**config.mk**
```make
export PLATFORM = asap7
export DESIGN_NAME = ppt_gate_driver_flat
export DESIGN_NICKNAME = d
export VERILOG_FILES = /design/src/rtl/ppt_gate_driver_pkg.sv /design/src/rtl/ppt_gate_driver_if.sv /design/src/rtl/ppt_gate_driver_sync_2ff.sv /design/src/rtl/ppt_gate_driver.sv /design/src/flat_wrapper.sv
export SDC_FILE = /design/constraint.sdc
export NUM_CORES = 1
export LEC_CHECK = 0
export BUFFER_PORTS_ARGS = -buffer_cell BUFx4_ASAP7_75t_R
export CELL_PAD_IN_SITES_DETAIL_PLACEMENT = 0
export CELL_PAD_IN_SITES_GLOBAL_PLACEMENT = 1
export CORE_MARGIN = 0.5
export CORE_UTILIZATION = 40
export CORNER = TC
export CTS_CLUSTER_SIZE = 24
export DETAILED_ROUTE_END_ITERATION = 8
export HOLD_SLACK_MARGIN = 2.0
export MAX_ROUTING_LAYER = M5
export PLACE_DENSITY = 0.74
export SYNTH_ARGS = -nofsm -noshare
export SYNTH_HDL_FRONTEND = slang
export SYNTH_SLANG_ARGS = --single-unit
```
**constraint.sdc**
```tcl
# times in ps, capacitances in fF
create_clock -name clk -period 610 [get_ports clk]
set_clock_uncertainty 20 [all_clocks]
set_input_delay 61 -clock clk [delete_from_list [all_inputs] [get_ports clk]]
set_output_delay 61 -clock clk [all_outputs]
set_load 2 [all_outputs]
```
**src/rtl/ppt_gate_driver_pkg.sv**
```systemverilog
// Shared definitions for the PPT gate driver: state encodings and default sizing.
// The fault path is compiled in only when PPT_GATE_FAULT_EN is defined.
package ppt_gate_driver_pkg;

  typedef enum logic [2:0] {
    ST_OFF     = 3'd0,
    ST_LO      = 3'd1,
    ST_DT_RISE = 3'd2,
    ST_HI      = 3'd3,
    ST_DT_FALL = 3'd4,
    ST_FAULT   = 3'd5
  } state_t;

  localparam int DEF_DT_W   = 6;
  localparam int DEF_MIN_ON = 2;
  localparam int DEF_CNT_W  = 8;

endpackage

```
**src/rtl/ppt_gate_driver_if.sv**
```systemverilog
// Control and status bundle between the pulse generator side and the gate driver.
interface ppt_gate_driver_if
  import ppt_gate_driver_pkg::*;
#(
    parameter int DT_W  = DEF_DT_W,
    parameter int CNT_W = DEF_CNT_W
);
    logic             en;
    logic             pulse_in;
    logic [DT_W-1:0]  dead_time;
    logic             fault_n;
    logic             fault_clr;
    logic             gate_hi;
    logic             gate_lo;
    logic [CNT_W-1:0] fire_count;
    logic             fault_latched;
    logic             busy;

    modport master (
        output en, pulse_in, dead_time, fault_n, fault_clr,
        input  gate_hi, gate_lo, fire_count, fault_latched, busy
    );

    modport slave (
        input  en, pulse_in, dead_time, fault_n, fault_clr,
        output gate_hi, gate_lo, fire_count, fault_latched, busy
    );
endinterface

```
**src/rtl/ppt_gate_driver_sync_2ff.sv**
```systemverilog
// Generic two-flop synchronizer with a parameterised reset value.
// Shared by the fault input and the SCL/SDA conditioning paths.
module sync_2ff #(
    parameter int             W       = 1,
    parameter logic [W-1:0]   RST_VAL = '0
) (
    input  logic         clk,
    input  logic         rstn_int,
    input  logic [W-1:0] d,
    output logic [W-1:0] q
);
    logic [W-1:0] meta;

    // NOTE: flops use non-blocking assignments so meta->q shifts one stage per edge.
    always_ff @(posedge clk or negedge rstn_int) begin
        if (!rstn_int) begin
            meta <= RST_VAL;
            q    <= RST_VAL;
        end else begin
            meta <= d;
            q    <= meta;
        end
    end
endmodule

```
**src/rtl/ppt_gate_driver.sv**
```systemverilog
// Complementary non-overlapping gate drive with dead time, minimum on-time and fire counting.
// Define PPT_GATE_FAULT_EN to build the synchronised, latched external fault path.
module ppt_gate_driver
  import ppt_gate_driver_pkg::*;
#(
    parameter int DT_W   = DEF_DT_W,
    parameter int MIN_ON = DEF_MIN_ON,
    parameter int CNT_W  = DEF_CNT_W
) (
    input  logic               clk,
    input  logic               rstn_int,
    ppt_gate_driver_if.slave   bus
);
    localparam int             ON_W    = (MIN_ON > 1) ? $clog2(MIN_ON) : 1;
    localparam logic [ON_W-1:0] ON_LOAD = ON_W'(MIN_ON - 1);

    state_t           state, next_state;
    logic [DT_W-1:0]  dt_cnt, dt_cnt_d, dt_load;
    logic [ON_W-1:0]  on_cnt, on_cnt_d;
    logic             fire_evt;
    logic             gate_hi_q, gate_lo_q, busy_q;
    logic [CNT_W-1:0] fire_q;

`ifdef PPT_GATE_FAULT_EN
    logic fault_s;
    logic fault_q;

    sync_2ff #(.W(1), .RST_VAL(1'b1)) u_fault_sync (
        .clk      (clk),
        .rstn_int (rstn_int),
        .d        (bus.fault_n),
        .q        (fault_s)
    );
`else
    logic unused_fault;
    assign unused_fault = bus.fault_n ^ bus.fault_clr;
`endif

    // Counters hold "cycles remaining minus one", so a zero dead_time still gives one cycle.
    assign dt_load = (bus.dead_time == '0) ? '0 : bus.dead_time - DT_W'(1);

    always_ff @(posedge clk or negedge rstn_int) begin
        if (!rstn_int) begin
            state  <= ST_OFF;
            dt_cnt <= '0;
            on_cnt <= '0;
        end else begin
            state  <= next_state;
            dt_cnt <= dt_cnt_d;
            on_cnt <= on_cnt_d;
        end
    end

    // NOTE: every combinational output is defaulted first so no path can infer a latch.
    always_comb begin
        next_state = state;
        dt_cnt_d   = dt_cnt;
        on_cnt_d   = on_cnt;
        fire_evt   = 1'b0;

        case (state)
            ST_OFF: begin
                if (bus.en && !bus.pulse_in) next_state = ST_LO;
            end
            ST_LO: begin
                if (!bus.en) begin
                    next_state = ST_OFF;
                end else if (bus.pulse_in) begin
                    next_state = ST_DT_RISE;
                    dt_cnt_d   = dt_load;
                end
            end
            ST_DT_RISE: begin
                if (!bus.en) begin
                    next_state = ST_OFF;
                end else if (!bus.pulse_in) begin
                    next_state = ST_LO;
                end else if (dt_cnt == '0) begin
                    next_state = ST_HI;
                    on_cnt_d   = ON_LOAD;
                end else begin
                    dt_cnt_d = dt_cnt - DT_W'(1);
                end
            end
            ST_HI: begin
                if (on_cnt != '0) begin
                    on_cnt_d = on_cnt - ON_W'(1);
                end else if (!bus.pulse_in || !bus.en) begin
                    next_state = ST_DT_FALL;
                    dt_cnt_d   = dt_load;
                    fire_evt   = 1'b1;
                end
            end
            ST_DT_FALL: begin
                if (dt_cnt == '0) begin
                    next_state = bus.en ? ST_LO : ST_OFF;
                end else begin
                    dt_cnt_d = dt_cnt - DT_W'(1);
                end
            end
            ST_FAULT: begin
`ifdef PPT_GATE_FAULT_EN
                if (bus.fault_clr && fault_s && !bus.pulse_in) next_state = ST_OFF;
`else
                next_state = ST_OFF;
`endif
            end
            default: next_state = ST_OFF;
        endcase

`ifdef PPT_GATE_FAULT_EN
        // A present fault overrides everything, including the fire count of an aborted HI.
        if (!fault_s) begin
            next_state = ST_FAULT;
            fire_evt   = 1'b0;
        end
`endif
    end

    // Gate outputs are one-hot decodes of a single state, so they can never overlap.
    always_ff @(posedge clk or negedge rstn_int) begin
        if (!rstn_int) begin
            gate_hi_q <= 1'b0;
            gate_lo_q <= 1'b0;
            busy_q    <= 1'b0;
            fire_q    <= '0;
        end else begin
            gate_hi_q <= (next_state == ST_HI);
            gate_lo_q <= (next_state == ST_LO);
            busy_q    <= (next_state inside {ST_DT_RISE, ST_HI, ST_DT_FALL});
            if (fire_evt && (fire_q != '1)) fire_q <= fire_q + CNT_W'(1);
        end
    end

`ifdef PPT_GATE_FAULT_EN
    always_ff @(posedge clk or negedge rstn_int) begin
        if (!rstn_int) fault_q <= 1'b0;
        else           fault_q <= (next_state == ST_FAULT);
    end
    assign bus.fault_latched = fault_q;
`else
    assign bus.fault_latched = 1'b0;
`endif

    assign bus.gate_hi    = gate_hi_q;
    assign bus.gate_lo    = gate_lo_q;
    assign bus.busy       = busy_q;
    assign bus.fire_count = fire_q;

endmodule

```
**src/flat_wrapper.sv**
```systemverilog
// flat-port wrapper written by rule: the top's interface ports become plain ports
module ppt_gate_driver_flat import ppt_gate_driver_pkg::*;
#(
    parameter int DT_W   = DEF_DT_W,
    parameter int MIN_ON = DEF_MIN_ON,
    parameter int CNT_W  = DEF_CNT_W
)
  (clk, rstn_int, bus_en, bus_pulse_in, bus_dead_time, bus_fault_n, bus_fault_clr, bus_gate_hi, bus_gate_lo, bus_fire_count, bus_fault_latched, bus_busy);
  ppt_gate_driver_if #(.DT_W(DT_W), .CNT_W(CNT_W)) bus_i ();
  input  logic clk;
  input  logic rstn_int;
  input wire logic [$bits(bus_i.en)-1:0] bus_en;
  input wire logic [$bits(bus_i.pulse_in)-1:0] bus_pulse_in;
  input wire logic [$bits(bus_i.dead_time)-1:0] bus_dead_time;
  input wire logic [$bits(bus_i.fault_n)-1:0] bus_fault_n;
  input wire logic [$bits(bus_i.fault_clr)-1:0] bus_fault_clr;
  output wire logic [$bits(bus_i.gate_hi)-1:0] bus_gate_hi;
  output wire logic [$bits(bus_i.gate_lo)-1:0] bus_gate_lo;
  output wire logic [$bits(bus_i.fire_count)-1:0] bus_fire_count;
  output wire logic [$bits(bus_i.fault_latched)-1:0] bus_fault_latched;
  output wire logic [$bits(bus_i.busy)-1:0] bus_busy;
  assign bus_i.en = bus_en;
  assign bus_i.pulse_in = bus_pulse_in;
  assign bus_i.dead_time = bus_dead_time;
  assign bus_i.fault_n = bus_fault_n;
  assign bus_i.fault_clr = bus_fault_clr;
  assign bus_gate_hi = bus_i.gate_hi;
  assign bus_gate_lo = bus_i.gate_lo;
  assign bus_fire_count = bus_i.fire_count;
  assign bus_fault_latched = bus_i.fault_latched;
  assign bus_busy = bus_i.busy;
  ppt_gate_driver #(.DT_W(DT_W), .MIN_ON(MIN_ON), .CNT_W(CNT_W)) u_core (.clk(clk), .rstn_int(rstn_int), .bus(bus_i));
endmodule
```
**asap7_excerpts/config.mk**
```make
# Some lines of asap7/config.mk
# The design's config.mk overrides what is set with ?=.
export DONT_USE_CELLS          = *x1p*_ASAP7* *xp*_ASAP7*
export DONT_USE_CELLS          += SDF* ICG*
export IO_PLACER_H             ?= M4
export IO_PLACER_V             ?= M5
export PLACE_DENSITY ?= 0.60
export MIN_ROUTING_LAYER       ?= M2
export MIN_CLK_ROUTING_LAYER   ?= M4
export MAX_ROUTING_LAYER       ?= M7
```
**asap7_excerpts/tech.lef**
```lef
# Some lines of asap7/lef/asap7_tech_1x_201209.lef
LAYER M1
  TYPE ROUTING ;
  DIRECTION VERTICAL ;
  PITCH 0.036 ;
  WIDTH 0.018 ;
END M1
LAYER M2
  TYPE ROUTING ;
  DIRECTION HORIZONTAL ;
  WIDTH 0.018 ;
  PITCH 0.045 0.036 ;
END M2
LAYER M3
  TYPE ROUTING ;
  DIRECTION VERTICAL ;
  PITCH 0.036 ;
  WIDTH 0.018 ;
END M3
LAYER M4
  TYPE ROUTING ;
  DIRECTION HORIZONTAL ;
  PITCH 0.048 ;
  WIDTH 0.024 ;
END M4
LAYER M5
  TYPE ROUTING ;
  DIRECTION VERTICAL ;
  PITCH 0.048 ;
  WIDTH 0.024 ;
END M5
LAYER M6
  TYPE ROUTING ;
  DIRECTION HORIZONTAL ;
  PITCH 0.064 ;
  WIDTH 0.032 ;
END M6
LAYER M7
  TYPE ROUTING ;
  DIRECTION VERTICAL ;
  PITCH 0.064 ;
  WIDTH 0.032 ;
  TYPE ROUTING ;
  DIRECTION VERTICAL ;
END M7
# Some lines of asap7/lef/asap7sc7p5t_28_R_1x_220121a.lef
SITE asap7sc7p5t
  CLASS CORE ;
  SIZE 0.054 BY 0.270 ;
END asap7sc7p5t
```
**asap7_excerpts/setRC.tcl**
```tcl
# Some lines of asap7/setRC.tcl
# kohm/um and fF/um, for estimates until the routed wires are extracted.
set_layer_rc -layer M2 -resistance 4.62311E-02 -capacitance 1.84542E-01
set_layer_rc -layer M3 -resistance 3.63251E-02 -capacitance 1.53955E-01
set_layer_rc -layer M4 -resistance 2.03083E-02 -capacitance 1.89434E-01
set_layer_rc -layer M5 -resistance 1.93005E-02 -capacitance 1.71593E-01
set_layer_rc -layer M6 -resistance 1.18619E-02 -capacitance 1.76146E-01
set_layer_rc -layer M7 -resistance 1.25311E-02 -capacitance 1.47030E-01
set_wire_rc -signal -resistance 3.23151E-02 -capacitance 1.73323E-01
set_wire_rc -clock -resistance 5.13971E-02 -capacitance 1.44549E-01
```
**asap7_excerpts/cells.lib**
```liberty
/* Excerpt of the cell library that the flow read, with its values unchanged. Cells: for some kinds
   of gate, the type with the most total area after synthesis of run 1. It also covers part of the
   worst setup path after synthesis of run 1. Delay tables are given for some arcs of that path, cut
   to the rows and columns near its slews and loads. Of an arc's conditions, only those that set its
   delay on the path are kept. Further tables are examples, with their first few index points only.
   All files have the units and conditions of the first. Everything else is left out. */
/* asap7/lib/NLDM/asap7sc7p5t_INVBUF_RVT_TT_nldm_220122.lib.gz */
library (asap7sc7p5t_INVBUF_RVT_TT_nldm_211120) {
  delay_model : table_lookup;
  capacitive_load_unit (1,ff);
  leakage_power_unit : "1pW";
  time_unit : "1ps";
  voltage_unit : "1V";
  nom_temperature : 25;
  nom_voltage : 0.7;
  operating_conditions (PVT_0P7V_25C) {
    process : 1;
    temperature : 25;
    voltage : 0.7;
  }
  lu_table_template (delay_template_7x7_x1) {
    variable_1 : input_net_transition;
    variable_2 : total_output_net_capacitance;
  }
  cell (BUFx6f_ASAP7_75t_R) {
    area : 0.1458;
    pin (Y) {
      direction : output;
      function : "A";
      max_capacitance : 184.32;
      timing () {
        related_pin : "A";
        timing_sense : positive_unate;
        timing_type : combinational;
        cell_rise (delay_template_7x7_x1) {
          index_1 ("20, 40");
          index_2 ("2.88, 5.76, 11.52");
          values ( \
            "19.7255, 22.1322, 26.3731", \
            "24.7103, 27.1907, 31.4782" \
          );
        }
      }
    }
    pin (A) {
      direction : input;
      capacitance : 1.20287;
      rise_capacitance : 1.20169;
      fall_capacitance : 1.20287;
    }
  }
  cell (INVx1_ASAP7_75t_R) {
    area : 0.04374;
    leakage_power () {
      value : 51.1588;
    }
    pin (Y) {
      direction : output;
      function : "!A";
      max_capacitance : 46.08;
    }
    pin (A) {
      direction : input;
      capacitance : 0.619928;
      rise_capacitance : 0.619928;
      fall_capacitance : 0.619647;
    }
  }
}
/* asap7/lib/NLDM/asap7sc7p5t_OA_RVT_TT_nldm_211120.lib.gz */
library (asap7sc7p5t_OA_RVT_TT_nldm_211120) {
  power_lut_template (power_template_7x7_x1) {
    variable_1 : input_transition_time;
    variable_2 : total_output_net_capacitance;
  }
  cell (OA21x2_ASAP7_75t_R) {
    area : 0.10206;
    leakage_power () {
      value : 177.822;
    }
    pin (Y) {
      direction : output;
      function : "(A1 * B) + (A2 * B)";
      max_capacitance : 92.16;
      internal_power () {
        related_pin : "B";
        when : "(!A1 * A2)";
        rise_power (power_template_7x7_x1) {
          index_1 ("5, 10, 20");
          index_2 ("1.44, 2.88, 5.76");
          values ( \
            "0.171632, 0.179926, 0.188341", \
            "0.167973, 0.176017, 0.184647", \
            "0.163838, 0.167562, 0.176935" \
          );
        }
      }
    }
    pin (A1) {
      direction : input;
      capacitance : 0.554684;
      rise_capacitance : 0.547145;
      fall_capacitance : 0.554684;
    }
    pin (A2) {
      direction : input;
      capacitance : 0.584891;
      rise_capacitance : 0.583924;
      fall_capacitance : 0.584891;
    }
    pin (B) {
      direction : input;
      capacitance : 0.572654;
      rise_capacitance : 0.572654;
      fall_capacitance : 0.565111;
    }
  }
}
/* asap7/lib/NLDM/asap7sc7p5t_SEQ_RVT_TT_nldm_220123.lib */
library (asap7sc7p5t_SEQ_RVT_TT_nldm_220123) {
  lu_table_template (delay_template_7x7) {
    variable_1 : input_net_transition;
    variable_2 : total_output_net_capacitance;
  }
  power_lut_template (passive_power_template_7x1) {
    variable_1 : input_transition_time;
  }
  cell (DFFASRHQNx1_ASAP7_75t_R) {
    area : 0.37908;
    leakage_power () {
      value : 288.555;
    }
    pin (QN) {
      direction : output;
      function : "IQN";
      max_capacitance : 46.08;
      timing () {
        related_pin : "CLK";
        timing_sense : non_unate;
        timing_type : rising_edge;
        cell_rise (delay_template_7x7) {
          index_1 ("5, 10");
          index_2 ("0.72, 1.44, 2.88");
          values ( \
            "51.286, 56.4726, 65.0016", \
            "53.0107, 58.1956, 66.7304" \
          );
        }
      }
    }
    pin (CLK) {
      direction : input;
      capacitance : 0.462899;
      rise_capacitance : 0.462899;
      fall_capacitance : 0.461096;
      internal_power () {
        when : "(!D * !RESETN * !SETN * !QN)";
        rise_power (passive_power_template_7x1) {
          index_1 ("5, 10, 20");
          values ( \
            "0.267014, 0.264108, 0.259228" \
          );
        }
      }
    }
    pin (D) {
      direction : input;
      capacitance : 0.561679;
      rise_capacitance : 0.561679;
      fall_capacitance : 0.558755;
    }
    pin (RESETN) {
      direction : input;
      capacitance : 0.73979;
      rise_capacitance : 0.73979;
      fall_capacitance : 0.737324;
    }
    pin (SETN) {
      direction : input;
      capacitance : 1.07945;
      rise_capacitance : 1.07724;
      fall_capacitance : 1.07945;
    }
    ff (IQN,IQNN) {
      clear : "!SETN";
      clocked_on : "CLK";
      next_state : "!D";
      preset : "!RESETN";
    }
  }
}
/* asap7/lib/NLDM/asap7sc7p5t_SIMPLE_RVT_TT_nldm_211120.lib.gz */
library (asap7sc7p5t_SIMPLE_RVT_TT_nldm_211120) {
  lu_table_template (delay_template_7x7_x1) {
    variable_1 : input_net_transition;
    variable_2 : total_output_net_capacitance;
  }
  cell (AND2x2_ASAP7_75t_R) {
    area : 0.08748;
    leakage_power () {
      value : 149.786;
    }
    pin (Y) {
      direction : output;
      function : "(A * B)";
      max_capacitance : 92.16;
    }
    pin (A) {
      direction : input;
      capacitance : 0.483326;
      rise_capacitance : 0.483326;
      fall_capacitance : 0.470103;
    }
    pin (B) {
      direction : input;
      capacitance : 0.526322;
      rise_capacitance : 0.526025;
      fall_capacitance : 0.526322;
    }
  }
  cell (OR5x1_ASAP7_75t_R) {
    area : 0.11664;
    pin (Y) {
      direction : output;
      function : "(A) + (B) + (C) + (D) + (E)";
      max_capacitance : 46.08;
      timing () {
        related_pin : "C";
        timing_sense : positive_unate;
        timing_type : combinational;
        cell_fall (delay_template_7x7_x1) {
          index_1 ("10, 20");
          index_2 ("1.44, 2.88");
          values ( \
            "48.6544, 55.9246", \
            "50.6988, 57.9767" \
          );
        }
      }
    }
    pin (A) {
      direction : input;
      capacitance : 0.516661;
      rise_capacitance : 0.516661;
      fall_capacitance : 0.515297;
    }
    pin (B) {
      direction : input;
      capacitance : 0.469667;
      rise_capacitance : 0.458156;
      fall_capacitance : 0.469667;
    }
    pin (C) {
      direction : input;
      capacitance : 0.468006;
      rise_capacitance : 0.456165;
      fall_capacitance : 0.468006;
    }
    pin (D) {
      direction : input;
      capacitance : 0.468636;
      rise_capacitance : 0.457041;
      fall_capacitance : 0.468636;
    }
    pin (E) {
      direction : input;
      capacitance : 0.505944;
      rise_capacitance : 0.493509;
      fall_capacitance : 0.505944;
    }
  }
  cell (XNOR2x1_ASAP7_75t_R) {
    area : 0.17496;
    pin (Y) {
      direction : output;
      function : "(A * B) + (!A * !B)";
      max_capacitance : 46.08;
      timing () {
        related_pin : "B";
        timing_sense : negative_unate;
        timing_type : combinational;
        when : "!A";
        cell_rise (delay_template_7x7_x1) {
          index_1 ("20, 40");
          index_2 ("0.72, 1.44, 2.88");
          values ( \
            "13.9732, 17.0987, 22.7931", \
            "17.5456, 21.2578, 27.8276" \
          );
        }
      }
    }
    pin (A) {
      direction : input;
      capacitance : 1.51956;
      rise_capacitance : 1.48636;
      fall_capacitance : 1.51956;
    }
    pin (B) {
      direction : input;
      capacitance : 1.51635;
      rise_capacitance : 1.50544;
      fall_capacitance : 1.51635;
    }
  }
  cell (XNOR2x2_ASAP7_75t_R) {
    area : 0.16038;
    leakage_power () {
      value : 236.537;
    }
    pin (Y) {
      direction : output;
      function : "(A * B) + (!A * !B)";
      max_capacitance : 92.16;
    }
    pin (A) {
      direction : input;
      capacitance : 0.972655;
      rise_capacitance : 0.968393;
      fall_capacitance : 0.972655;
    }
    pin (B) {
      direction : input;
      capacitance : 0.940348;
      rise_capacitance : 0.940348;
      fall_capacitance : 0.83577;
    }
  }
}
```
# After elaboration in Yosys (flattened, before gate mapping)
# Cells that the tools add are included.
# op_classes
n_addsub	4
n_eq_ne	16
mux	28
reduce_logical	13
# op_table
op	n
$mux 6	8
$mux 3	9
$pmux 6 s4	1
$pmux 3 s5	1
$eq 3x2->1 const B	4
$logic_not 6->1	2
$sub 6x1->6 const B	2
$ne 2x2->1 const B	5
$add 8x1->8 const B	1
$mux 1	8
$ne 8x8->1 const B	1
$reduce_and 7->1	1
$eq 3x1->1 const B	2
$eq 3x3->1 const B	2
$ne 2x1->1 const B	2
$reduce_and 4->1	1
$reduce_bool 4->1	1
$logic_not 3->1	1
$reduce_bool 3->1	1
$logic_and 1x1->1	2
$logic_not 1->1	2
$pmux 1 s2	1
$reduce_bool 2->1	1
$logic_or 1x1->1	1
$sub 1x1->1 const B	1
# totals
register_bits	21

# Depth between registers and ports, before layout
# Gate-level depths: netlist of run 1.
# depth
ltp_word	7
depth_mapped	7
ltp_nobuf	6

# Least setup slack after synthesis of run 1
# Ideal clock, no wire load.
# synth_timing
path_type	register to register
startpoint	register u_core.state[2]
endpoint	register u_core.fire_q[3], in the netlist u_core.bus.fire_count[3]
arrival_ps	231.1
required_ps	563.5
setup_slack_ps	332.4
stages_incl_launch_ff	7
n_path_buf	1
path_cell_list	DFFASRHQNx1 > BUFx6f > INVx1 > OR5x1 > AO21x2 > OR3x1 > XNOR2x1
# synth_between
elab_chain_cells	3
# synth_lines
item	line	text
start, declared	ppt_gate_driver.sv:17	state_t state, next_state;
start signal, assigned	ppt_gate_driver.sv:48	state <= next_state;
$eq 3x2->1	ppt_gate_driver.sv:61	case (state)
$mux 1	ppt_gate_driver.sv:61	
$logic_and 1x1->1	ppt_gate_driver.sv:131	if (fire_evt && (fire_q != '1)) fire_q <= fire_q + CNT_W'(1);
end signal, assigned	ppt_gate_driver.sv:131	
end, declared	ppt_gate_driver.sv:22	logic [CNT_W-1:0] fire_q;
# Every way passes these cells.
# A chain may end at the register's enable or synchronous reset.

# Final worst setup path of run 1
# Same ends and word-level chain as after synthesis.

# Cells and area after synthesis of run 1, for the excerpt's cell types
# synth_cells_by_type
cell	n	area_um2
DFFASRHQNx1	21	7.961
OA21x2	11	1.123
INVx1	24	1.050
AND2x2	11	0.962
XNOR2x2	5	0.802
XNOR2x1	1	0.175
BUFx6f	1	0.146
OR5x1	1	0.117
types not in the excerpt (23)	70	7.188
all cells	145	19.523

# Cell delays on the worst setup path before layout of run 1
# Ideal clock, no wire load.
# synth_launch
path_type	register to register
launch_clock_arrival_ps	0.0
# synth_arcs
cell	arc	edge_in_out	in_slew_ps	output_load_fF	arc_delay_ps	out_arrival_ps
DFFASRHQNx1	CLK to QN	rise to rise	0.0	1.20	53.0	53.0
BUFx6f	A to Y	rise to rise	23.9	5.19	22.6	75.7
INVx1	A to Y	rise to fall	12.3	1.49	11.1	86.7
OR5x1	C to Y	fall to fall	13.0	2.63	55.3	142.0
AO21x2	B to Y	fall to fall	30.0	4.37	38.1	180.1
OR3x1	C to Y	fall to fall	21.1	2.04	37.4	217.6
XNOR2x1	B to Y	fall to rise	21.2	0.56	13.5	231.1
# synth_capture
arrival_ps	231.1
required_ps	563.5
setup_slack_ps	332.4

==> run summary, run 1 <==
The die covers 63.8 um^2. The number of distinct library cells after synthesis is 31. The total number of nets in the final design is 200. Counting instances in the post-synthesis netlist gives the leading cell types as INVx1_ASAP7_75t_R, DFFASRHQNx1_ASAP7_75t_R, AND2x2_ASAP7_75t_R, OA21x2_ASAP7_75t_R, NAND2x1_ASAP7_75t_R. The fraction of layout instances using a drive strength above 1 is 34.2%. The leakage component of the power came out at 17.4 nW.

Across the run, the number of max-cap violations was 0. After detailed routing, the number of remaining DRC violations is 0. 0 antenna diodes ended up in the layout.

Counting every sink on the clock net gives 21. Global routing consumed, over all layers together, 8.67% of the routing resources. Sequential cells were found to cover 40.8% of the synthesized design area. The first-pass detailed-route iteration total is 2. STA classifies the critical path endpoint as a flop.

The share of synthesized area in the top cell type comes to 40.8%. Counting flops with an async set or reset pin after synthesis yields a share of 100%. The area inside the core boundary is 46.7 um^2. The analysis attributes to net switching a power of 0.0000477 W. The worst-case setup margin in the final layout is 307 ps.

The pre-CTS worst setup slack is 301 ps. The total negative slack is 0 ps. The finished cells cover 24.0 um^2.

The sequential cell fraction of total power came out at 46.1%. The number of stages on the worst setup path came out at 5. The maximum frequency from static timing analysis is 3.30 GHz. The vertical die dimension is 7.99 um. The actual slew at the worst max-slew pin came out at 84.1 ps. The post-CTS setup buffer count came out at 0. VDD sags by at most 1.03 mV.

The multi-input combinational cells in the finished layout cover a total of 10.1 um^2. The remaining global-route overflow came out at 0. The wire length the detailed router placed on M2 is 132 um. The internal power of the cells is 0.0000818 W. The count of synthesis-stage warnings from yosys is 1. Dividing the detail-routed wire length by the instance count gives 1.41 um. The initial detailed-routing violation count came out at 29.

The biggest area contributor in the post-synthesis netlist is DFFASRHQNx1_ASAP7_75t_R. For this run, the leading register cell type out of synthesis is DFFASRHQNx1_ASAP7_75t_R. The number of global-route vias before repair came out at 1337. The post-DP HPWL is 256 um. The clock network latency to the later pin of the worst-skew pair came out at 47 ps. The number of nets with antenna violations after routing is 0. The switching share of total power is 36.8%.

Across all layers, the routed design uses 1401 vias. The number of port buffers came out at 20. Setup repair after global routing left no endpoint under its margin.

The run finished with clean final reports. The number of buffer and inverter stages on the critical path is 1. The final weighted congestion in routability-driven placement is 0.542. The clock share of power is 14.5%.

Across the whole layout, storage elements account for 7.96 um^2. The final hold slack is 8.68 ps. The largest fanout on the critical path came out at 8.

The CTS buffer count is 3. Wires add up to 333 um. The signal on the critical path passes through INVx1, OR5x1, AO21x2, OR3x1, XNOR2x1. The H-tree depth came out at 1. The startpoint of the most critical register-to-register path is u_core.state[2]$_DFF_PN0_. The endpoint arrival time on the critical path came out at 314 ps. The tree is rooted in a BUFx2_ASAP7_75t_R. Counting the fill cells in the layout gives 253. The M4 wire length is 19 um.

Measured along the x axis, the die boundary spans 7.99 um. 24 I/O pins were placed. The number of placement rows came out at 25. The critical path in this run is classified as flop to flop. The global-route wire length before repair came out at 563 um. The mean cell area of the mapped netlist is 0.135 um^2. In this design, the largest share of critical-path delay is due to simple AND/OR/NAND/NOR gates.

The final core utilization is 51.3%. TritonCTS built the clock tree. The routed design uses 172 um of M3 wire. Among all stages on the critical path, the largest delay is contributed by DFFASRHQNx1_ASAP7_75t_R. Of the available clock period, the critical path in the final layout requires 49.7%. The cell count after synthesis came out at 145. The initial utilization of the core area, before any placement, comes to 41.8%. The clock slew seen by the registers of the worst setup and hold paths came out at 36 ps.

The synthesis-stage register bit count is 21. The number of failing setup endpoints in the final timing report came out at 0. For this design the ratio of total power to cell area is 5410 mW/mm^2.

Entering global routing, the biggest net connects 22 pins. The final max-slew violation count came out at 0. In this run the critical register-to-register path is captured at u_core.bus.fire_count[3]$_DFFE_PN0P_. The worst endpoint required time came out at 620 ps. The logic gate share of total power came out at 39.4%. The slack of the worst reg-to-reg path came out at 307 ps. The post-layout minimum cycle time came out at 303 ps. The worst register-to-register path has a depth of 5.

In this run the worst hold path is classified as input port to async pin. By area the synthesized netlist is led by DFFASRHQNx1_ASAP7_75t_R, OA21x2_ASAP7_75t_R, INVx1_ASAP7_75t_R, AND2x2_ASAP7_75t_R, XNOR2x2_ASAP7_75t_R. STA classifies the critical path startpoint as a flop. The endpoint of the most critical setup path is u_core.bus.fire_count[3]$_DFFE_PN0P_.

By instance count, the leading cell after synthesis is INVx1_ASAP7_75t_R. Once placement finished, the instance area stood at 23.6 um^2. Tracing the worst setup path back leads to its startpoint at u_core.state[2]$_DFF_PN0_. The final hold violation count is 0. The netlist area before placement came out at 19.5 um^2. The maximum cell stage delay along the critical path is 88 ps. The worst pin sits at a relative slew slack of 73.7%. The clock passes through at most 2 buffers.

The area growth from synthesis to layout came out at 22.7%. The ratio of routed vias to standard cells is 5.91.
[sequential cells by signal (all words and copies together), names as in the netlist]
| signal | cells |
|---|---|
| u_core.state | 3 |
| u_core.on_cnt | 1 |
| u_core.dt_cnt | 6 |
| u_core.bus.gate_hi | 1 |
| u_core.bus.busy | 1 |
| u_core.bus.fire_count | 8 |
| u_core.bus.gate_lo | 1 |
[per-layer routing]
metal | GRT usage [%] | vias up | share of wire [%]
M4 | 1.72 | 16 | 5.7
M2 | 15.4 | 768 | 40
M5 | 2.20 | 0 | 3.0
M1 | - | 552 | -
M7 | - | - | 0
M6 | - | 0 | 0
M3 | 13.2 | 65 | 52
[how the worst min path moves through the flow]
stage	end	from	cells past startpoint	slack, ps
floorplan	u_core.bus.busy$_DFF_PN0_	rstn_int	0	20
finish	u_core.dt_cnt[4]$_DFFE_PN0P_	rstn_int	2	9
detailed placement	u_core.dt_cnt[3]$_DFFE_PN0P_	u_core.dt_cnt[3]$_DFFE_PN0P_	1	36
CTS	u_core.dt_cnt[4]$_DFFE_PN0P_	rstn_int	2	9
global route	u_core.dt_cnt[4]$_DFFE_PN0P_	rstn_int	2	8
global placement	u_core.dt_cnt[3]$_DFFE_PN0P_	u_core.dt_cnt[3]$_DFFE_PN0P_	1	36
[placed cells by master (no fill, tap or decap), types with 2 or more instances in the layout]
| cell | instances |
|---|---|
| INVx1_ASAP7_75t_R | 24 |
| DFFASRHQNx1_ASAP7_75t_R | 21 |
| TIEHIx1_ASAP7_75t_R | 21 |
| BUFx4_ASAP7_75t_R | 20 |
| AND2x2_ASAP7_75t_R | 11 |
| OA21x2_ASAP7_75t_R | 11 |
| NAND2x1_ASAP7_75t_R | 9 |
| OR3x1_ASAP7_75t_R | 7 |
| AO21x1_ASAP7_75t_R | 6 |
| AND3x1_ASAP7_75t_R | 6 |
| OR4x1_ASAP7_75t_R | 5 |
| XNOR2x2_ASAP7_75t_R | 5 |
| OAI21x1_ASAP7_75t_R | 5 |
| BUFx2_ASAP7_75t_R | 5 |
| AO32x1_ASAP7_75t_R | 3 |
| OA211x2_ASAP7_75t_R | 3 |
| OR2x2_ASAP7_75t_R | 3 |
| OA22x2_ASAP7_75t_R | 3 |
| OAI22x1_ASAP7_75t_R | 3 |
| NOR2x1_ASAP7_75t_R | 3 |
| AND4x1_ASAP7_75t_R | 2 |
| AOI21x1_ASAP7_75t_R | 2 |
| AOI22x1_ASAP7_75t_R | 2 |
[layout make-up]
class                      count  area share [%]
sequential                    21            33.2
inverter                      24            4.38
multi-input combinational     95            42.2
clock buffer                   4            1.22
timing repair buffer          21            8.83
tie                           22            4.02
tap                           50            6.09
[power groups by stage]
stage / Sequential [W] / Combinational [W] / Clock, W
floorplan: 0.0000585 / 0.0000406 / 0
detailed placement: 0.0000610 / 0.0000508 / 0
global route: 0.0000605 / 0.0000537 / 0.0000201
finish: 0.0000597 / 0.0000511 / 0.0000188
global placement: 0.0000606 / 0.0000506 / 0
CTS: 0.0000597 / 0.0000512 / 0.0000193
[what timing repair did]
action | in CTS | in global routing
hold buffers | 1 | 0
resized for setup | 0 | 0
hold endpoints to repair | 21 | 0
[through the flow]
step | cells | total power [W]
2_1_floorplan | 165 | 0.0000991
3_3_place_gp | 232 | 0.000111
3_5_place_dp | 232 | 0.000112
4_1_cts | 237 | 0.000130
5_1_grt | 237 | 0.000134
6_report | 237 | 0.000129
[cells by family (layout without fill, tap and decap cells)]
group / after synthesis / in the layout / share of synthesized area, %
AND/OR/NAND/NOR: 49 / 49 / 23.3
buffers and inverters: 27 / 49 / 6.95
XOR/XNOR: 7 / 7 / 5.83
AO/OA/AOI/OAI: 39 / 39 / 22.7
flip-flops: 21 / 21 / 40.8
other: 2 / 22 / 0.448
Power figures use the tool's default switching activity.
==> run 2, diff against run 1 <==
Settings changed: ABC_AREA from default to 1, PLACE_DENSITY 0.74 to 0.73.
Clock period 610 ps to 320 ps, I/O delays scaled along.
==> run 2 against run 1 <==
Clock-buffer cell count down 1. Critical endpoint is now u_core.dt_cnt[2]$_DFFE_PN0P_. Largest power group is now combinational cells. Via count up 5.9%. Power rose by 130%. Flip-flop and latch count unchanged.
==> run summary, run 2 <==
The mean cell area of the mapped netlist came out at 0.130 um^2. The sequential area share after synthesis is 35.6%. The first-pass detailed-route iteration total came out at 2. The worst IR drop on VDD is 2.03 mV. The commonest cells after synthesis are INVx1_ASAP7_75t_R, DFFASRHQNx1_ASAP7_75t_R, NAND2x1_ASAP7_75t_R. The sequential cell fraction of total power came out at 36.9%. The xor and xnor area share after synthesis came out at 3.59%. The via total after detailed routing is 1484. The post-DP HPWL came out at 291 um. After layout, the worst path uses 89.7% of the clock period. The antenna cell count is 0. At the later pin of the worst-skew pair, clock insertion delay measures 49 ps.

The maximum frequency from static timing analysis is 3.49 GHz. TritonCTS created 3 clock buffers. The startpoint of the most critical register-to-register path is u_core.state[1]$_DFF_PN0_. The area inside the core boundary is 53.9 um^2.

DFFASRHQNx1_ASAP7_75t_R takes more of the synthesized area than any other cell. The power density of the placed cells came out at 10700 mW/mm^2. The number of placement rows is 27. The number of distinct library cells after synthesis came out at 28. The endpoint arrival time on the critical path came out at 298 ps. The final weighted congestion in routability-driven placement is 0.578. The fraction of the mapped netlist area in compound gates is 23.3%. The final max-slew violation count came out at 0. The H-tree depth came out at 1. The share of synthesized cell area in full adder, half adder and majority cells is 0%.

Sorting the synthesized cells by area gives the leading types as DFFASRHQNx1_ASAP7_75t_R, OAI21x1_ASAP7_75t_R, AOI21x1_ASAP7_75t_R, NAND2x1_ASAP7_75t_R, NOR2x1_ASAP7_75t_R. For this run, the leading register cell type out of synthesis is DFFASRHQNx1_ASAP7_75t_R. The total number of nets in the final design is 234. STA classifies the critical path startpoint as a flop. Input and output buffers added on the ports amount to 20.

The final instance area is 27.5 um^2. The die covers 71.8 um^2. The run finished with clean final reports.

The simple-gate share of the synthesized area came out at 29.4%. In this run the horizontal extent of the chip is 8.47 um. The critical path is of the flop to flop type. The async set-reset flop share out of synthesis is 100%. The max-capacitance violation count is 0. Global routing used 8.89% of the available tracks across all layers. The total negative slack came out at 0 ps. The remaining global-route overflow came out at 0. Clock tree synthesis selected as its root buffer the cell BUFx2_ASAP7_75t_R. The vertical die dimension is 8.47 um. Internal power comes to 0.000158 W.

Of the post-synthesis cell area, the dominant cell type holds 35.6%. Per report_power, the combinational group accounts for 50.6% of the total. STA classifies the critical path endpoint as a flop.

The number of nets with antenna violations after routing is 0. The switching power summed over all nets came out at 0.000136 W. The mapped netlist covers 22.3 um^2. The register with the most flip-flops in the layout has 8 of them. In this run the worst setup path begins at u_core.state[1]$_DFF_PN0_.

After detailed routing, the average wire length per cell comes to 1.27 um. Once placement finished, the instance area stood at 26.8 um^2. The routed design has 350 um of wire. By area, the combinational part of the netlist is dominated by simple AND/OR/NAND/NOR gates. The number of global-route vias before repair was 1516. After clock tree synthesis, the clock-pin slew on the worst setup and hold paths is 39 ps. In this run the worst path has a maximum fanout of 7. For this run, the number of Yosys warnings is 1.

The global-route wire length before repair came out at 616 um. The CTS tree is built. The ratio of routed vias to standard cells came out at 5.40.

The remaining max-slew budget at the tightest pin is 70.9%. The area growth from synthesis to layout is 22.9%. For the finished layout, the period the worst path requires is 287 ps. The switching share of total power is 46.2%. Data on the critical path is required at its endpoint by 331 ps. The cell count after synthesis came out at 172. The first routing iteration left 21 violations.

The synthesis-stage register bit count came out at 21. The final hold violation count came to 0. The initial core utilization is 41.4%. The number of ports placed on the die boundary is 24. The total DRC errors in the routed layout is 0.

No sink is reached through more buffers than the 2 on the longest clock path. The actual slew at the worst max-slew pin came out at 93.1 ps. The share of total power dissipated in the clock network is 12.6%. In the layout the commonest cells are INVx1_ASAP7_75t_R, DFFASRHQNx1_ASAP7_75t_R, TIEHIx1_ASAP7_75t_R, NAND2x1_ASAP7_75t_R, BUFx4_ASAP7_75t_R. The total clock sinks is 21. For this design the static power due to leakage is 19.5 nW. Among all cell types in the netlist, the one instantiated most often is INVx1_ASAP7_75t_R. The number of failing setup endpoints in the final timing report came out at 0. Leaving out fill and tap cells, the most frequent cell in the layout is INVx1_ASAP7_75t_R.

The path class of the lowest-slack min-delay path is input port to async pin. Setup repair after global routing left no endpoint under its margin. The fraction of layout instances using a drive strength above 1 came out at 28.1%. The pin count of the biggest net entering global routing came out at 22.
[run 2: cell types whose count changed in the layout (fill, tap and decap cells not counted), moves of 4 or more]
cell / delta
AOI21x1_ASAP7_75t_R: +14
XOR2x2_ASAP7_75t_R: +4
INVx2_ASAP7_75t_R: +4
XNOR2x2_ASAP7_75t_R: -5
OR4x1_ASAP7_75t_R: -4
AND2x2_ASAP7_75t_R: -4
NOR2x1_ASAP7_75t_R: +12
NOR3x1_ASAP7_75t_R: +4
INVx1_ASAP7_75t_R: +5
OA21x2_ASAP7_75t_R: -6
OR3x1_ASAP7_75t_R: -6
NAND2x1_ASAP7_75t_R: +11
OAI21x1_ASAP7_75t_R: +13
[run 2: logic make-up after synthesis]
group                     count (synthesis)
DFF                                      21
AOI/OAI and AO/OA                        46
xor gates and xnor gates                  5
other                                     2
and+or+nand+nor                          63
buffers and inverters                    35
[run 2: through the flow]
| step | power, W | setup WS (ps) | instances | utilization [%] | hold WS (ps) |
|---|---|---|---|---|---|
| 2_1_floorplan | 0.000232 | 36.6 | 192 | - | -9.16 |
| 3_3_place_gp | 0.000257 | 37.7 | 266 | 49.7 | 23.0 |
| 3_5_place_dp | 0.000259 | 35.5 | 266 | 49.7 | 23.5 |
| 4_1_cts | 0.000297 | 31.4 | 275 | 50.9 | 4.03 |
| 5_1_grt | 0.000308 | 21.1 | 275 | 50.9 | 4.89 |
| 6_report | 0.000294 | 33.1 | 275 | 50.9 | 1.89 |
[run 2: layout make-up]
class | count | area, um^2
Clock buffer | 3 | 0.219
Tie cell | 22 | 0.962
Timing Repair Buffer | 27 | 2.58
Inverter | 33 | 1.50
Multi-Input combinational cell | 114 | 12.6
Tap cell | 54 | 1.57
Sequential cell | 21 | 7.96
Fill cell | 289 | 26.5
Clock inverter | 1 | 0.0875
[run 2: routing by layer]
layer | track usage [%] | vias to the layer above | wire length [um]
M1 | - | 617 | -
M2 | 15.4 | 801 | 143
M3 | 13.8 | 46 | 174
M4 | 1.26 | 20 | 15
M5 | 2.93 | 0 | 15
M6 | - | 0 | 0
M7 | - | - | 0
[run 2: worst paths after layout]
kind | to | slack [ps] | cells after the start
worst max-delay path | u_core.dt_cnt[2]$_DFFE_PN0P_ | 33 | 6
worst min-delay path | u_core.bus.fire_count[5]$_DFFE_PN0P_ | 2 | 3
worst max register to register | u_core.dt_cnt[2]$_DFFE_PN0P_ | 33 | 6
worst min register to register | u_core.bus.fire_count[2]$_DFFE_PN0P_ | 44 | 1
max in group asynchronous | u_core.dt_cnt[4]$_DFFE_PN0P_ | 247 | 3
min in group clk | u_core.state[1]$_DFF_PN0_ | 7 | 3
[run 2: worst max-delay path, stage by stage (launching register included)]
cell and delay (ps):
DFFASRHQNx1_ASAP7_75t_R 88, XOR2x2_ASAP7_75t_R 40, NAND2x1_ASAP7_75t_R 34, INVx2_ASAP7_75t_R 33, AOI21x1_ASAP7_75t_R 22, AOI21x1_ASAP7_75t_R 15, OAI21x1_ASAP7_75t_R 14
[run 2: power groups by stage]
stage	registers (W)	clock network [W]	logic, W
after floorplan	0.000109	0	0.000123
after global placement	0.000110	0	0.000147
after detailed placement	0.000111	0	0.000148
after CTS	0.000109	0.0000384	0.000150
after global routing	0.000110	0.0000404	0.000157
final	0.000108	0.0000370	0.000149
[run 2: timing repair]
item                      4_1_cts  5_1_grt
hold endpoints to repair       24        0
setup buffers                   0        0
hold buffers                    5        0
resized for setup               0        0
==> run 3, diff against run 2 <==
Settings changed: ABC_AREA 1 to default, PLACE_DENSITY 0.73 to 0.74.
==> run 3 against run 2 <==
Design area is 11% lower. Worst hold slack better by 5.6 ps. Combinational power is 33% lower. Power is 12% lower. Via count is 5.0% lower. Sequential power is 5% higher. Non-clock buffer count is 2 lower. Flip-flop and latch count stayed put. Critical path type unchanged. Largest cell class unchanged.
==> run summary, run 3 (synthesis gave the netlist of run 1 again) <==
The signal on the critical path passes through OR5x1, AO21x2, OR3x1, XNOR2x1. The clock network latency to the later pin of the worst-skew pair is 47 ps. The H-tree depth came out at 1. The max-capacitance violation count is 0. The filler cell count is 256. The CTS tree is built. The post-DP HPWL is 252 um.

The slack of the worst reg-to-reg path came out at 40 ps. The area used by multi-input combinational logic came out at 10.1 um^2. The run finished with clean final reports. The initial detailed-routing violation count is 13. The area inside the core boundary came out at 46.7 um^2. The final hold violation count came out at 0. For the worst setup path, the data arrival time is 289 ps. The power density of the placed cells came out at 10600 mW/mm^2.

Setup slack on the critical path of the routed design comes to 39.9 ps. In this run the clock root is driven by a BUFx2_ASAP7_75t_R. The actual slew at the worst max-slew pin is 94.2 ps. The post-layout minimum cycle time is 280 ps. The critical-path cell with the highest stage delay is DFFASRHQNx1_ASAP7_75t_R.

The total overflow left after global routing is 0. The post-CTS setup buffer count came out at 0. The worst endpoint required time is 329 ps. The full die area is 63.8 um^2. In this design, the stage delay of the slowest critical-path cell is 84 ps. The vertical die dimension is 7.99 um. The maximum frequency from static timing analysis came out at 3.57 GHz. Using the TritonRoute via totals, the vias-per-cell ratio works out to 5.85. For this design the top-level I/O count stands at 24. No sink is reached through more buffers than the 2 on the longest clock path. The total DRC errors in the routed layout came out at 0. The CTS buffer count is 3. The clock slew seen by the registers of the worst setup and hold paths came out at 38 ps.

The register area is 7.96 um^2. The combined global-route utilization of all metal layers came out at 8.65%. For this design, the sink count on the clock tree is 21. The first detailed-routing pass ran for 2 iterations.

The number of failing setup endpoints in the final timing report is 0. The worst setup path is launched from a flop. The critical path is of the flop to flop type. Setup repair after global routing left no endpoint under its margin.

The worst reg2reg path endpoint is u_core.bus.fire_count[3]$_DFFE_PN0P_. For this configuration, the core starts out at a cell density of 41.8%. The post-route clock period utilization is 87.5%. The total negative slack is 0 ps. The post-detailed-routing wire length is 329 um. The first global-routing pass estimated 569 um of wire. The number of global-route vias before repair came out at 1381. The antenna cell count is 0.

The final weighted congestion in routability-driven placement came out at 0.549. The detail-routed net length per standard cell is 1.37 um. The total number of nets in the final design is 204. In this run the remaining antenna-violating nets after routing total 0.

Row generation in the floorplan step produced 25 rows. The worst IR drop on VDD came out at 2.20 mV. The final max-slew violation count came out at 0.

The chip width is 7.99 um. Of the cells placed in the final design, the portion with a size suffix greater than 1 is 35.6%. The worst setup path is captured at a flop.

The pin count of the biggest net entering global routing came out at 22. The number of flip-flops under the largest register name came out at 8. The via total after detailed routing came out at 1410. The remaining max-slew budget at the tightest pin is 70.6%. The tightest min-delay check is of the input port to async pin type.

The cell count of the worst reg-to-reg path is 4. The most common cell after layout, fill and taps aside is INVx1_ASAP7_75t_R. The number of port buffers is 20. The startpoint identified for the worst register-to-register timing path is u_core.state[1]$_DFF_PN0_.

The pre-CTS worst setup slack is 38.4 ps. The leakage component of the power is 18.1 nW. The area growth from synthesis to layout is 25.0%.

In the layout the commonest cells are INVx1_ASAP7_75t_R, DFFASRHQNx1_ASAP7_75t_R, TIEHIx1_ASAP7_75t_R, BUFx4_ASAP7_75t_R. Along the worst path, the maximum fanout reaches 6.
==> run 3: changes by cell type in the layout (fill, tap and decap cells not counted), sizes merged, moves of 4 or more <==
cell   delta
XNOR2     +6
OAI21    -13
AOI21    -14
AND2      +4
INV      -10
OR3       +6
XOR2      -4
NAND2    -14
OA21      +6
NOR3      -4
NOR2     -13
OR4       +4
==> run 3: repair_timing <==
action / CTS / global route
hold buffers: 3 / 0
endpoints found under the hold margin: 22 / 0
gates resized for setup: 0 / 0
endpoints found under the setup margin: 0 / 0
==> run 3: critical path, delay by kind of cell, from the launching register on <==
family | cells | cell delay [ps]
and+or+nand+nor | 2 | 102
AOI/OAI and AO/OA | 1 | 40
xor gates and xnor gates | 1 | 14
DFF | 1 | 84
==> run 3: through the flow <==
stage          hold WS [ps]  std cells  util (%)  area, um^2  total power (W)
2_1_floorplan         -9.16        165         -        20.4         0.000189
3_3_place_gp           21.7        234      50.9        23.8         0.000213
3_5_place_dp           22.9        234      50.9        23.8         0.000214
4_1_cts                5.99        241      52.3        24.4         0.000261
5_1_grt                8.06        241      52.3        24.4         0.000269
6_report               7.53        241      52.3        24.4         0.000259
==> run 3: cell type report <==
cell class	instances	area share [%]
sequential	21	32.6
tie	22	3.94
timing repair buffer	25	9.98
multi-input combinational	95	41.5
inverter	24	4.30
clock buffer	4	1.73
tap	50	5.97
==> run 3: worst max path at each step <==
stage          cells after the start                      start                              endpoint
5_1_grt                            6  u_core.state[2]$_DFF_PN0_          u_core.dt_cnt[2]$_DFFE_PN0P_
2_1_floorplan                      6  u_core.state[2]$_DFF_PN0_  u_core.bus.fire_count[3]$_DFFE_PN0P_
4_1_cts                            4  u_core.state[1]$_DFF_PN0_  u_core.bus.fire_count[3]$_DFFE_PN0P_
6_report                           4  u_core.state[1]$_DFF_PN0_  u_core.bus.fire_count[3]$_DFFE_PN0P_
3_3_place_gp                       6                     bus_en  u_core.bus.fire_count[3]$_DFFE_PN0P_
3_5_place_dp                       6                     bus_en  u_core.bus.fire_count[3]$_DFFE_PN0P_
==> run 3: metal layers <==
metal  GRT usage [%]  part of all wire (%)  wire (um)  up-vias
M6                 -                     0          0        0
M7                 -                     0          0        -
M5              2.00                   2.1          7        0
M3              13.3                    50        163       53
M2              15.6                    43        142      783
M4              1.46                   4.9         16       14
M1                 -                     -          -      560
==> run 3: report_power, final <==
part	internal [W]	leakage (nW)	switching (W)	total (W)
Clock	0.0000228	0.512	0.0000239	0.0000467
Combinational	0.0000538	14.0	0.0000460	0.0000998
Sequential	0.0000902	3.55	0.0000224	0.000113
